**src/rtl/chess_pkg.sv**
```systemverilog
// Shared board constants and the scanner state encoding.
package chess_pkg;

  localparam int PIECE_W = 10;
  localparam int NUM_SQ  = 64;
  localparam int SQ_W    = $clog2(NUM_SQ);

  localparam logic [PIECE_W-1:0] EMPTY_PIECE = '0;

  typedef enum logic [1:0] {
    IDLE  = 2'd0,
    SCAN  = 2'd1,
    DRAIN = 2'd2,
    DONE  = 2'd3
  } scan_state_e;

endpackage

```
**src/rtl/piece_out_stage.sv**
```systemverilog
// Single-entry output register carrying one {square, piece} beat over valid/ready.
module piece_out_stage
  import chess_pkg::*;
(
  input  logic               clk,
  input  logic               rst,
  input  logic               load_i,
  input  logic               clear_i,
  input  logic [SQ_W-1:0]    square_i,
  input  logic [PIECE_W-1:0] piece_i,
  input  logic               ready_i,
  output logic               valid_o,
  output logic [SQ_W-1:0]    square_o,
  output logic [PIECE_W-1:0] piece_o
);

  logic               valid_q, valid_d;
  logic [SQ_W-1:0]    square_q, square_d;
  logic [PIECE_W-1:0] piece_q, piece_d;

  always_ff @(posedge clk) begin
    if (rst) begin
      valid_q  <= 1'b0;
      square_q <= '0;
      piece_q  <= '0;
    end else begin
      valid_q  <= valid_d;
      square_q <= square_d;
      piece_q  <= piece_d;
    end
  end

  // Load only arrives when the slot is free or being emptied, so it overrides an accept.
  always_comb begin
    valid_d  = valid_q;
    square_d = square_q;
    piece_d  = piece_q;
    if (clear_i) begin
      valid_d = 1'b0;
    end else if (load_i) begin
      valid_d  = 1'b1;
      square_d = square_i;
      piece_d  = piece_i;
    end else if (valid_q && ready_i) begin
      valid_d = 1'b0;
    end
  end

  assign valid_o  = valid_q;
  assign square_o = square_q;
  assign piece_o  = piece_q;

endmodule

```
**src/rtl/board_scanner.sv**
```systemverilog
// Walks all squares through the board read mux and streams occupied ones as beats.
//   state | meaning
//   IDLE  | waiting for start
//   SCAN  | sampling one square per free output slot
//   DRAIN | last square sampled, waiting for the final beat to leave
//   DONE  | one-cycle completion pulse
module board_scanner
  import chess_pkg::*;
#(
  parameter bit SKIP_EMPTY = 1'b1
) (
  input  logic               clk,
  input  logic               rst,
  input  logic               start,
  output logic               busy,
  output logic [SQ_W-1:0]    rd_addr,
  input  logic [PIECE_W-1:0] rd_data,
  output logic               out_valid,
  input  logic               out_ready,
  output logic [SQ_W-1:0]    out_square,
  output logic [PIECE_W-1:0] out_piece,
  output logic               done,
  output logic [SQ_W:0]      count
);

  localparam logic [SQ_W-1:0] LAST_SQ = SQ_W'(NUM_SQ - 1);

  scan_state_e       state_q, state_d;
  logic [SQ_W-1:0]   rd_addr_q, rd_addr_d;
  logic [SQ_W:0]     count_q, count_d;
  logic              slot_free;
  logic              keep_sq;
  logic              load;
  logic              clear;

  always_ff @(posedge clk) begin
    if (rst) begin
      state_q   <= IDLE;
      rd_addr_q <= '0;
      count_q   <= '0;
    end else begin
      state_q   <= state_d;
      rd_addr_q <= rd_addr_d;
      count_q   <= count_d;
    end
  end

  assign slot_free = !out_valid || out_ready;
  assign keep_sq   = (rd_data != EMPTY_PIECE) || !SKIP_EMPTY;

  always_comb begin
    state_d   = state_q;
    rd_addr_d = rd_addr_q;
    count_d   = count_q;
    load      = 1'b0;
    clear     = 1'b0;
    case (state_q)
      IDLE: begin
        if (start) begin
          state_d   = SCAN;
          rd_addr_d = '0;
          count_d   = '0;
        end
      end
      SCAN: begin
        // A stalled beat freezes the address so no square is skipped or repeated.
        if (slot_free) begin
          if (keep_sq) begin
            load    = 1'b1;
            count_d = count_q + (SQ_W+1)'(1);
          end
          if (rd_addr_q == LAST_SQ) begin
            state_d = DRAIN;
          end else begin
            rd_addr_d = rd_addr_q + SQ_W'(1);
          end
        end
      end
      DRAIN: begin
        if (slot_free) begin
          clear   = 1'b1;
          state_d = DONE;
        end
      end
      DONE: begin
        state_d = IDLE;
      end
      default: begin
        state_d = IDLE;
      end
    endcase
  end

  piece_out_stage u_out (
    .clk      (clk),
    .rst      (rst),
    .load_i   (load),
    .clear_i  (clear),
    .square_i (rd_addr_q),
    .piece_i  (rd_data),
    .ready_i  (out_ready),
    .valid_o  (out_valid),
    .square_o (out_square),
    .piece_o  (out_piece)
  );

  assign busy    = (state_q == SCAN) || (state_q == DRAIN);
  assign done    = (state_q == DONE);
  assign rd_addr = rd_addr_q;
  assign count   = count_q;

endmodule

```
**config.mk**
```make
export PLATFORM = ihp-sg13g2
export DESIGN_NAME = board_scanner
export DESIGN_NICKNAME = d
export VERILOG_FILES = /design/src/rtl/chess_pkg.sv /design/src/rtl/piece_out_stage.sv /design/src/rtl/board_scanner.sv
export SDC_FILE = /design/constraint.sdc
export NUM_CORES = 1
export LEC_CHECK = 0
export BUFFER_PORTS_ARGS = -buffer_cell sg13g2_buf_2
export CORE_AREA = 25 25 110 113
export DETAILED_ROUTE_END_ITERATION = 12
export DIE_AREA = 0 0 135 138
export PLACE_DENSITY = 0.82
export SETUP_SLACK_MARGIN = 0.4
export SLEW_MARGIN = 40
export SYNTH_ARGS = -nofsm -noshare
export SYNTH_HDL_FRONTEND = slang
export SYNTH_HIERARCHICAL = 1
export SYNTH_SLANG_ARGS = --single-unit
```
**constraint.sdc**
```tcl
create_clock -name clk -period 2.6 [get_ports clk]
set_input_delay 0.26 -clock clk [delete_from_list [all_inputs] [get_ports clk]]
set_output_delay 0.26 -clock clk [all_outputs]
set_load 0.01 [all_outputs]
```
# == Word-level counts from Yosys, hierarchy flattened ==
# Index checks and enable logic that the tools add are counted.
# totals
register_bits,32
in_bits,14
out_inout_bits,32
# op_classes
add_sub_neg,2
n_eq_ne,10
mux,20
bitwise_logic,1
n_reduce_logical,13
# ops
operator,n
$mux 7,3
$mux 6,3
$pmux 7 s2,1
$ne 2x2->1 const B,6
$pmux 6 s2,1
$reduce_and 4->1,3
$reduce_bool 10->1,1
$mux 2,4
$pmux 2 s4,1
$add 7x1->7 const B,1
$mux 1,7
$add 6x1->6 const B,1
$eq 6x6->1 const B,1
$eq 2x2->1 const B,2
$reduce_bool 2->1,2
$eq 2x1->1 const B,1
$logic_not 2->1,1
$logic_or 1x1->1,2
$reduce_and 2->1,1
$reduce_or 2->1,1
$logic_and 1x1->1,1
$logic_not 1->1,1
$not 1->1,1

# == Longest topological paths before layout ==
# Gate-level depths: netlist (run 1).
# logic_depth
depth_word,6
ltp_mapped,8

# == Hierarchy ==
# Netlist (run 1), hierarchy kept.
# modules_own_cells
mod,instances,cells_each,area_per_inst_um2,seq_area_each_um2
board_scanner,1,117,1740.0,734.8
piece_out_stage,1,77,1582.2,832.8

# == Least setup slack after synthesis (run 1) ==
# No wires, ideal clock.
# synth_path
kind,register to register
from,register state_q[0]
to,"register u_out.piece_q[0], in the netlist u_out/piece_o[0]"
setup_time_ns,0.122
t_arrival_ns,1.017
t_required_ns,2.478
slack_ns,1.461
stages_incl_launch_ff,9
n_path_buf,3
cell_sequence,dfrbpq_1 buf_8 nand2b_1 nor2_1 and2_1 nor2b_2 buf_8 buf_16 mux2_1
# synth_lines
item,line_no,source
"start, declared",board_scanner.sv:28,"scan_state_e state_q, state_d;"
"start signal, assigned",board_scanner.sv:42,state_q <= state_d;
$eq 2x1->1,board_scanner.sv:57,case (state_q)
$mux 1,board_scanner.sv:57,
via load,board_scanner.sv:33,logic load;
$reduce_and 2->1 (no source line),-,
"end signal, assigned",piece_out_stage.sv:29,piece_q <= piece_d;
"end, declared",piece_out_stage.sv:19,"logic [PIECE_W-1:0] piece_q, piece_d;"
# The timed path passes the listed nets, and every way through them passes these cells.
# A chain may end at the register's enable or synchronous reset.

# == Worst setup path in the final report (run 1) ==
# layout_path
from,register state_q[1]
to,"register u_out.square_q[3], in the netlist u_out/square_o[3]"
# layout_lines
item,line_no,source
$eq 2x1->1,board_scanner.sv:57,
$mux 1,board_scanner.sv:57,
via load,board_scanner.sv:33,
$reduce_and 2->1 (no source line),-,
"end signal, assigned",piece_out_stage.sv:28,square_q <= square_d;
"end, declared",piece_out_stage.sv:18,"logic [SQ_W-1:0] square_q, square_d;"
# The timed path passes the listed nets, and every way through them passes these cells.

==> flow_metrics.py, run 1 <==
metrics = {
    "status": {
        "status": "finished, final reports clean",
    },
    "route": {
        "vias": 1485,
        "first_pass_iters": 4,
        "routed-wl-metal3_mm": 2.72,
        "ant_nets": 0,
        "drc": 0,
        "routed_wl_mm": 6.35,
        "wl_per_cell_um": 22.8,
        "metal4_wirelength_um": 77,
        "routed_via_density": 5.32,
        "wl_metal2_mm": 3.55,
        "routed.top_layer": "Metal4",
        "drt_iter0_drc": 69,
    },
    "worst_setup_path": {
        "rr_endpoint": "u_out/square_o[3]",
        "crit_fanout": 8,
        "cpMostUsedCell": "buf_1",
        "reg2reg_from": "state_q[1]",
        "cp_cell_sequence": "nand2b_1, nor2_1, and2_1, nor2b_2, buf_1, buf_1, mux2_2",
        "slowest_stage": "nand2b_1",
        "crit_path_max_incr_delay_ns": 0.22,
        "r2r_cells": 7,
        "cp-end-kind": "register",
        "critical_path_class": "register to register",
        "worstPathRequired_ns": 2.71,
        "worst_setup_path_start_kind": "register",
        "reg2reg_slack_ns": 1.0,
        "worstPathArrival_ns": 1.71,
    },
    "yosys": {
        "synth_seq_cells": 32,
        "yosysTopAreaCell": "dfrbpq_1",
        "synth_area_um2": 3320,
        "yosysUniqueCellTypes": 31,
        "ys_warn_count": 4,
        "yosysTopAreaCellShare_pct": 47.2,
        "yosys_most_used_dff": "dfrbpq_1",
        "synth.avg_cell_area_um2": 17.1,
        "synthCells": 194,
        "synth_area_leaders": "dfrbpq_1, nor2b_1, mux2_1, nor2_1, mux2_2",
        "ys_seq_area_share_pct": 47.2,
    },
    "power": {
        "power.density_nw_per_um2": 256,
        "vdd_drop_max_v": 0.00314,
        "leakagePower_nw": 203,
    },
    "cts": {
        "clk_path_buf_depth": 2,
        "clkTransAtPathRegs_ns": 0.04,
        "cts.sinks": 32,
        "holdBufCountCts": 0,
        "cts_resized": 0,
        "postCtsSetupRepairBufs": 0,
        "worstSkewPairLatency_ns": 0.23,
        "cts_tree": "done",
        "numCtsBuffers": 9,
        "htreeDepth": 3,
        "cts_root_buffer": "buf_4",
    },
    "place": {
        "gp_congestion": 0.526,
        "hpwl_mm": 5.23,
        "placed_cells": 270,
        "port_buffers": 45,
    },
    "layout": {
        "finalNonFillerCells": 279,
        "layout_common_cells": "buf_2, nor2b_1, dfrbpq_1, tiehi, nor2_1",
        "drive_above_1_share_pct": 22.2,
        "area.growth.synth_to_final_pct": 20.3,
        "fin_nets": 295,
        "antenna_cells": 0,
        "final_common_cell": "buf_2",
    },
    "die": {
        "die_w_um": 135,
        "row_count": 22,
        "tap_cells": 0,
        "core_um2": 7030,
        "initial_core_util_pct": 47.3,
        "pin_count": 46,
        "die_h_um": 138,
        "die-area_um2": 18600,
    },
    "timing": {
        "period_share_pct": 61.5,
        "final.setup.tns_ns": 0,
        "max_freq_mhz": 625,
        "tightestPinTransition_ns": 0.320,
        "relSlewSlack_pct": 87.2,
        "grt_setup_unrepaired": "no",
        "finalSetupViolCount": 0,
        "finClkSkew_ns": 0.00318,
        "drv_fanout": 0,
        "fin_crit_ns": 1.60,
        "finalHoldViolCount": 0,
        "slew_viol_final": 0,
    },
    "grt": {
        "antenna_found_initial": 0,
        "grt_usage_pct": 4.97,
        "gr-total-overflow": 0,
        "grt_start_max_net_pins": 9,
        "grt_pass1_wl_mm": 9.99,
        "grt_pass1_vias": 1491,
    },
    "job": {
        "maxCapViolCount": 0,
    },
    "min_path": {
        "min_to": "state_q[1]",
        "hold_class": "input port to register",
        "hold_depth": 2,
        "min_from": "rst",
    },
}
-- final cells by class --
type	count	area, um2
clock buffer	9	131
fill	411	3030
inverter	6	32.7
multi-input combinational	142	1530
sequential	32	1570
tie	32	232
timing repair buffer	58	503
-- power by group --
| part | total [mW] | switching (mW) | internal (mW) |
|---|---|---|---|
| Sequential | 0.691 | 0.00616 | 0.685 |
| Clock | 0.237 | 0.111 | 0.126 |
| Combinational | 0.0948 | 0.0478 | 0.0470 |
-- worst max-delay path, delay by kind of cell (launching register included) --
kind | cells | cell delay [ns]
buffers and inverters | 2 | 0.37
DFF | 1 | 0.21
muxes | 1 | 0.22
and+or+nand+nor | 4 | 0.68
-- cell families (layout without fill, tap and decap cells) --
| family | after synthesis | count (layout) | synth area share (%) |
|---|---|---|---|
| AND/OR/NAND/NOR | 103 | 103 | 28.9 |
| flip-flops | 32 | 32 | 47.2 |
| multiplexers | 22 | 22 | 12.3 |
| buffers and inverters | 18 | 73 | 6.28 |
| AO/OA/AOI/OAI | 17 | 17 | 4.81 |
| other | 2 | 32 | 0.437 |
-- state kept, by name, summed over array words and instances, names as in the netlist --
name            cells
count               7
rd_addr             6
state_q             2
u_out/piece_o      10
u_out/square_o      6
u_out/valid_o       1
-- routing by layer --
metal	up-vias	track usage [%]
Metal1	825	-
Metal2	637	13.0
Metal3	23	7.39
Metal4	0	0
Metal5	-	0
-- Yosys cell counts, types with 2 or more instances --
| cell | number |
|---|---|
| mux2_2 | 6 |
| nand3_1 | 5 |
| nor2_1 | 17 |
| or4_1 | 3 |
| nand3b_1 | 3 |
| nor3_1 | 8 |
| dfrbpq_1 | 32 |
| tiehi | 2 |
| a21oi_1 | 9 |
| nor2b_1 | 34 |
| nand2b_1 | 6 |
| o21ai_1 | 6 |
| or2_1 | 3 |
| inv_1 | 6 |
| nor4_1 | 6 |
| mux2_1 | 16 |
| buf_2 | 6 |
| buf_8 | 2 |
| buf_1 | 2 |
| nand4_1 | 2 |
| and2_1 | 7 |
| nand2_1 | 4 |
-- worst max-delay path by stage --
stage | start | to | depth (start not counted)
6_report | state_q[1] | u_out/square_o[3] | 7
5_1_grt | state_q[1] | u_out/square_o[0] | 7
4_1_cts | state_q[1] | u_out/square_o[3] | 7
3_5_place_dp | state_q[1] | u_out/square_o[3] | 7
2_1_floorplan | state_q[0] | u_out/piece_o[0] | 8
3_3_place_gp | state_q[1] | u_out/square_o[1] | 7
-- metrics by stage --
stage | setup WS, ns | cell area, um2 | utilization [%] | hold WS, ns | total power [mW]
global placement | 1.06 | 3870 | 55.0 | 0.315 | 0.791
CTS | 0.998 | 4000 | 56.9 | 0.230 | 1.03
global route | 0.858 | 4000 | 56.9 | 0.229 | 1.06
floorplan | 1.46 | 3540 | - | 0.315 | 0.771
detailed placement | 1.02 | 3870 | 55.0 | 0.338 | 0.793
finish | 1.00 | 4000 | 56.9 | 0.230 | 1.02
(Power assumes the default switching activity.)
==> run 2, diff against run 1 <==
Settings changed: PLACE_DENSITY 0.82 to 0.85.
Clock period 2.6 ns to 1.4 ns, I/O delays scaled along.
==> flow_metrics.py, run 2 (synthesis gave the netlist of run 1 again) <==
metrics = {
    "die": {
        "row_count": 22,
        "initial_core_util_pct": 47.3,
        "die-area_um2": 18600,
        "core_um2": 7030,
        "tap_cells": 0,
        "die_h_um": 138,
        "die_w_um": 135,
        "pin_count": 46,
    },
    "route": {
        "routed_via_density": 5.38,
        "ant_nets": 0,
        "drc": 0,
        "wl_per_cell_um": 23.7,
        "first_pass_iters": 4,
        "routed_wl_mm": 7.15,
        "vias": 1618,
        "drt_iter0_drc": 125,
    },
    "cts": {
        "worstSkewPairLatency_ns": 0.22,
        "cts_root_buffer": "buf_4",
        "clk_path_buf_depth": 2,
        "cts.sinks": 32,
        "cts_tree": "done",
        "numCtsBuffers": 9,
        "clkTransAtPathRegs_ns": 0.04,
        "holdBufCountCts": 0,
        "htreeDepth": 3,
    },
    "worst_setup_path": {
        "crit_family": "simple AND/OR/NAND/NOR gates",
        "startpoint": "u_out/valid_o",
        "crit_fanout": 8,
        "worstPathArrival_ns": 1.18,
        "cpMostUsedCell": "nor2b_2",
        "critical_path.endpoint": "u_out/square_o[3]",
        "cp_num_cells": 6,
        "worstPathRequired_ns": 1.50,
        "rr_endpoint": "u_out/square_o[3]",
        "worst_setup_path_start_kind": "register",
        "cp.buffers_inverters": 1,
        "cp_cell_sequence": "nor2b_2, nor2_2, and2_1, nor2b_2, buf_8, mux2_2",
        "reg2reg_from": "u_out/valid_o",
        "r2r_cells": 6,
        "crit_path_max_incr_delay_ns": 0.20,
        "cp-end-kind": "register",
        "slowest_stage": "dfrbpq_1",
        "critical_path_class": "register to register",
        "reg2reg_slack_ns": 0.32,
    },
    "grt": {
        "top_usage_layer": "Metal2",
        "grt.metal4_usage_pct": 0.145,
        "use_metal3_pct": 7.91,
        "antenna_found_initial": 0,
        "grt_start_max_net_pins": 9,
        "grt_pass1_vias": 1536,
        "grt_usage_pct": 5.03,
        "groute.layer.metal2.usage_pct": 12.5,
        "grt_pass1_wl_mm": 10.1,
        "gr-total-overflow": 0,
    },
    "layout": {
        "drive_above_1_share_pct": 30.6,
        "antenna_cells": 0,
        "final_common_cell": "buf_2",
        "area.growth.synth_to_final_pct": 34.1,
        "fin_nets": 317,
        "stdcell_area_um2": 4460,
        "largest_reg_flops": 10,
        "layout_common_cells": "buf_2, nor2b_1, tiehi, dfrbpq_1, buf_1",
    },
    "timing": {
        "tightestPinTransition_ns": 0.250,
        "final.setup.tns_ns": 0,
        "max_freq_mhz": 926,
        "drv_fanout": 0,
        "relSlewSlack_pct": 90.0,
        "grt_setup_unrepaired": "yes",
        "period_share_pct": 77.2,
        "finalSetupViolCount": 0,
        "fin_crit_ns": 1.08,
        "slew_viol_final": 0,
        "finClkSkew_ns": 0.00425,
        "finalHoldViolCount": 0,
    },
    "power": {
        "leakagePower_nw": 189,
        "totalPowerFinal_mw": 1.97,
        "power.density_nw_per_um2": 441,
        "vdd_drop_max_v": 0.00498,
    },
    "job": {
        "maxCapViolCount": 0,
    },
    "place": {
        "hpwl_mm": 5.24,
        "gp_congestion": 0.538,
        "port_buffers": 45,
        "detailed_place.area_um2": 3900,
    },
    "status": {
        "status": "finished, final reports clean",
    },
    "min_path": {
        "hold_class": "input port to register",
    },
}
## run 2: changes by cell type in the layout (fill, tap and decap cells not counted), sizes merged
cell  delta
buf     +22
## run 2: worst min path at each step
stage,from,end,cells past startpoint
6_report,out_ready,u_out/valid_o,3
5_1_grt,out_ready,u_out/valid_o,3
4_1_cts,out_ready,u_out/valid_o,3
3_5_place_dp,u_out/valid_o,u_out/valid_o,2
3_3_place_gp,u_out/valid_o,u_out/valid_o,2
2_1_floorplan,out_ready,u_out/valid_o,2
## run 2: per-layer routing
metal	wire, um	part of all wire (%)
Metal3	3000	42
Metal4	188	2.6
Metal5	0	0
Metal2	3960	55
## run 2: area by class of cell
type / count / area (um2)
clock buffer: 9 / 131
fill: 363 / 2570
inverter: 6 / 32.7
multi-input combinational: 142 / 1600
sequential: 32 / 1580
tie: 32 / 232
timing repair buffer: 80 / 882
## run 2: tightest hold or removal path, cell delays in order
cell and delay [ns]:
buf_2 0.07, nand2b_1 0.08, a21oi_1 0.06
## run 2: what timing repair did
| item | in CTS | in global routing |
|---|---|---|
| pin swaps | 3 | 13 |
| setup buffers | 7 | 11 |
| gates resized for setup | 15 | 20 |
| setup endpoints to repair | 30 | 31 |
## run 2: where the power goes
| group | internal (mW) | switching, mW |
|---|---|---|
| clock network | 0.234 | 0.209 |
| registers | 1.27 | 0.0129 |
| logic | 0.135 | 0.102 |
## run 2: through the flow
step                      util (%)  std cells  setup slack, ns  hold slack (ns)
after floorplan                  -        224            0.285            0.275
after global placement        55.6        274            0.195            0.316
after detailed placement      55.6        274            0.178            0.316
after CTS                     59.5        290            0.333            0.125
after global routing          63.4        301            0.268            0.143
final                         63.4        301            0.320            0.151
==> run 3, diff against run 2 <==
Settings changed: PLACE_DENSITY 0.85 to 0.82.
Clock period 1.4 ns to 1.13 ns, I/O delays scaled along.
==> flow_metrics.py, run 3 (synthesis gave the netlist of run 1 again) <==
metrics = {
    "cts": {
        "clk_path_buf_depth": 2,
        "cts.sinks": 32,
        "clkTransAtPathRegs_ns": 0.04,
        "worstSkewPairLatency_ns": 0.23,
        "htreeDepth": 3,
        "cts_tree": "done",
        "numCtsBuffers": 9,
        "cts_root_buffer": "buf_4",
    },
    "layout": {
        "regArea_um2": 1590,
        "layout_common_cells": "buf_2, buf_1, nor2b_1, tiehi, dfrbpq_1",
        "multi_input_area_um2": 1670,
        "fin_nets": 341,
        "drive_above_1_share_pct": 36.7,
        "fillers": 323,
        "stdcell_area_um2": 4960,
        "largest_reg_flops": 10,
        "area.growth.synth_to_final_pct": 49.2,
        "antenna_cells": 0,
        "final_common_cell": "buf_2",
    },
    "grt": {
        "top_usage_layer": "Metal2",
        "grt_usage_pct": 5.73,
        "grt_pass1_vias": 1751,
        "groute.layer.metal2.usage_pct": 14.2,
        "gr-total-overflow": 0,
        "grt_pass1_wl_mm": 11.6,
        "use_metal3_pct": 8.85,
        "grt_start_max_net_pins": 9,
        "grt.metal4_usage_pct": 0.409,
        "antenna_found_initial": 0,
    },
    "place": {
        "detailed_place.area_um2": 4050,
        "port_buffers": 45,
        "hpwl_mm": 5.19,
        "gp_congestion": 0.505,
    },
    "timing": {
        "max_freq_mhz": 895,
        "slew_viol_final": 0,
        "tightestPinTransition_ns": 0.180,
        "finalSetupViolCount": 0,
        "finalHoldViolCount": 0,
        "drv_fanout": 0,
        "period_share_pct": 98.9,
        "relSlewSlack_pct": 92.8,
        "grt_setup_unrepaired": "yes",
        "finClkSkew_ns": 0.00584,
        "timing.hold.ws_ns": 0.116,
        "fin_crit_ns": 1.12,
    },
    "worst_setup_path": {
        "cp_cell_sequence": "nand2b_2, nor2_2, and2_1, nor2b_2, buf_8, mux2_2",
        "worst_setup_path_start_kind": "register",
        "cp-end-kind": "register",
        "cp.buffers_inverters": 1,
        "worstPathArrival_ns": 1.22,
        "crit_fanout": 5,
        "slowest_stage": "dfrbpq_2",
        "crit_family": "simple AND/OR/NAND/NOR gates",
        "worstPathRequired_ns": 1.23,
        "crit_path_max_incr_delay_ns": 0.20,
        "critical_path_class": "register to register",
    },
    "job": {
        "maxCapViolCount": 0,
    },
    "min_path": {
        "hold_class": "input port to register",
    },
    "die": {
        "core_um2": 7030,
        "die_h_um": 138,
        "row_count": 22,
        "initial_core_util_pct": 47.3,
        "die-area_um2": 18600,
        "die_w_um": 135,
        "pin_count": 46,
        "tap_cells": 0,
    },
    "route": {
        "drc": 0,
        "vias": 1734,
        "wl_per_cell_um": 23.8,
        "routed_wl_mm": 7.89,
        "routed_via_density": 5.22,
        "first_pass_iters": 4,
        "drt_iter0_drc": 96,
        "ant_nets": 0,
    },
    "power": {
        "vdd_drop_max_v": 0.00379,
        "leakagePower_nw": 170,
        "power.density_nw_per_um2": 519,
    },
    "status": {
        "status": "finished, final reports clean",
    },
}
-- run 3: changes by cell type in the layout (fill, tap and decap cells not counted), sizes merged --
cell,delta
buf,+31
-- run 3: final timing paths --
kind	start	to	slack [ns]	cells past startpoint
max	state_q[1]	u_out/square_o[3]	0.01	6
min	out_ready	u_out/valid_o	0.12	3
min reg2reg	count[0]	count[0]	0.36	2
max reg2reg	state_q[1]	u_out/square_o[3]	0.01	6
-- run 3: final cells by class --
| type | count | area share (%) |
|---|---|---|
| timing repair buffer | 104 | 25.2 |
| inverter | 6 | 0.696 |
| sequential | 32 | 32.0 |
| clock buffer | 16 | 3.66 |
| multi-input combinational | 142 | 33.8 |
| tie | 32 | 4.69 |
-- run 3: routing by layer --
layer | share of wire (%) | routed length, um
Metal2 | 54 | 4220
Metal3 | 43 | 3360
Metal4 | 3.9 | 305
Metal5 | 0 | 0
-- run 3: worst reg2reg max path, stage delays in order, from the launching register on --
cell and delay (ns):
dfrbpq_2 0.20, nand2b_2 0.12, nor2_2 0.07, and2_1 0.11, nor2b_2 0.20, buf_8 0.13
mux2_2 0.17
-- run 3: metrics by stage --
stage / util, % / power, mW / worst slack, ns / instances / setup TNS [ns]
2_1_floorplan: - / 1.78 / 0.0147 / 224 / 0
3_3_place_gp: 57.6 / 1.83 / 0.0566 / 279 / 0
3_5_place_dp: 57.6 / 1.84 / 0.0331 / 279 / 0
4_1_cts: 66.6 / 2.55 / 0.0681 / 322 / 0
5_1_grt: 70.5 / 2.66 / -0.0610 / 332 / -0.419
6_report: 70.5 / 2.57 / 0.0129 / 332 / 0
-- run 3: power breakdown --
part           internal, mW  switching [mW]
sequential             1.58          0.0163
combinational         0.181           0.138
clock                 0.361           0.295
-- run 3: repair_timing --
action	in CTS	in global routing
hold buffers	0	0
endpoints found under the setup margin	36	43
hold endpoints to repair	0	0
setup buffers	27	10
cloned	0	0
gates resized for setup	36	25
pin swaps	24	10
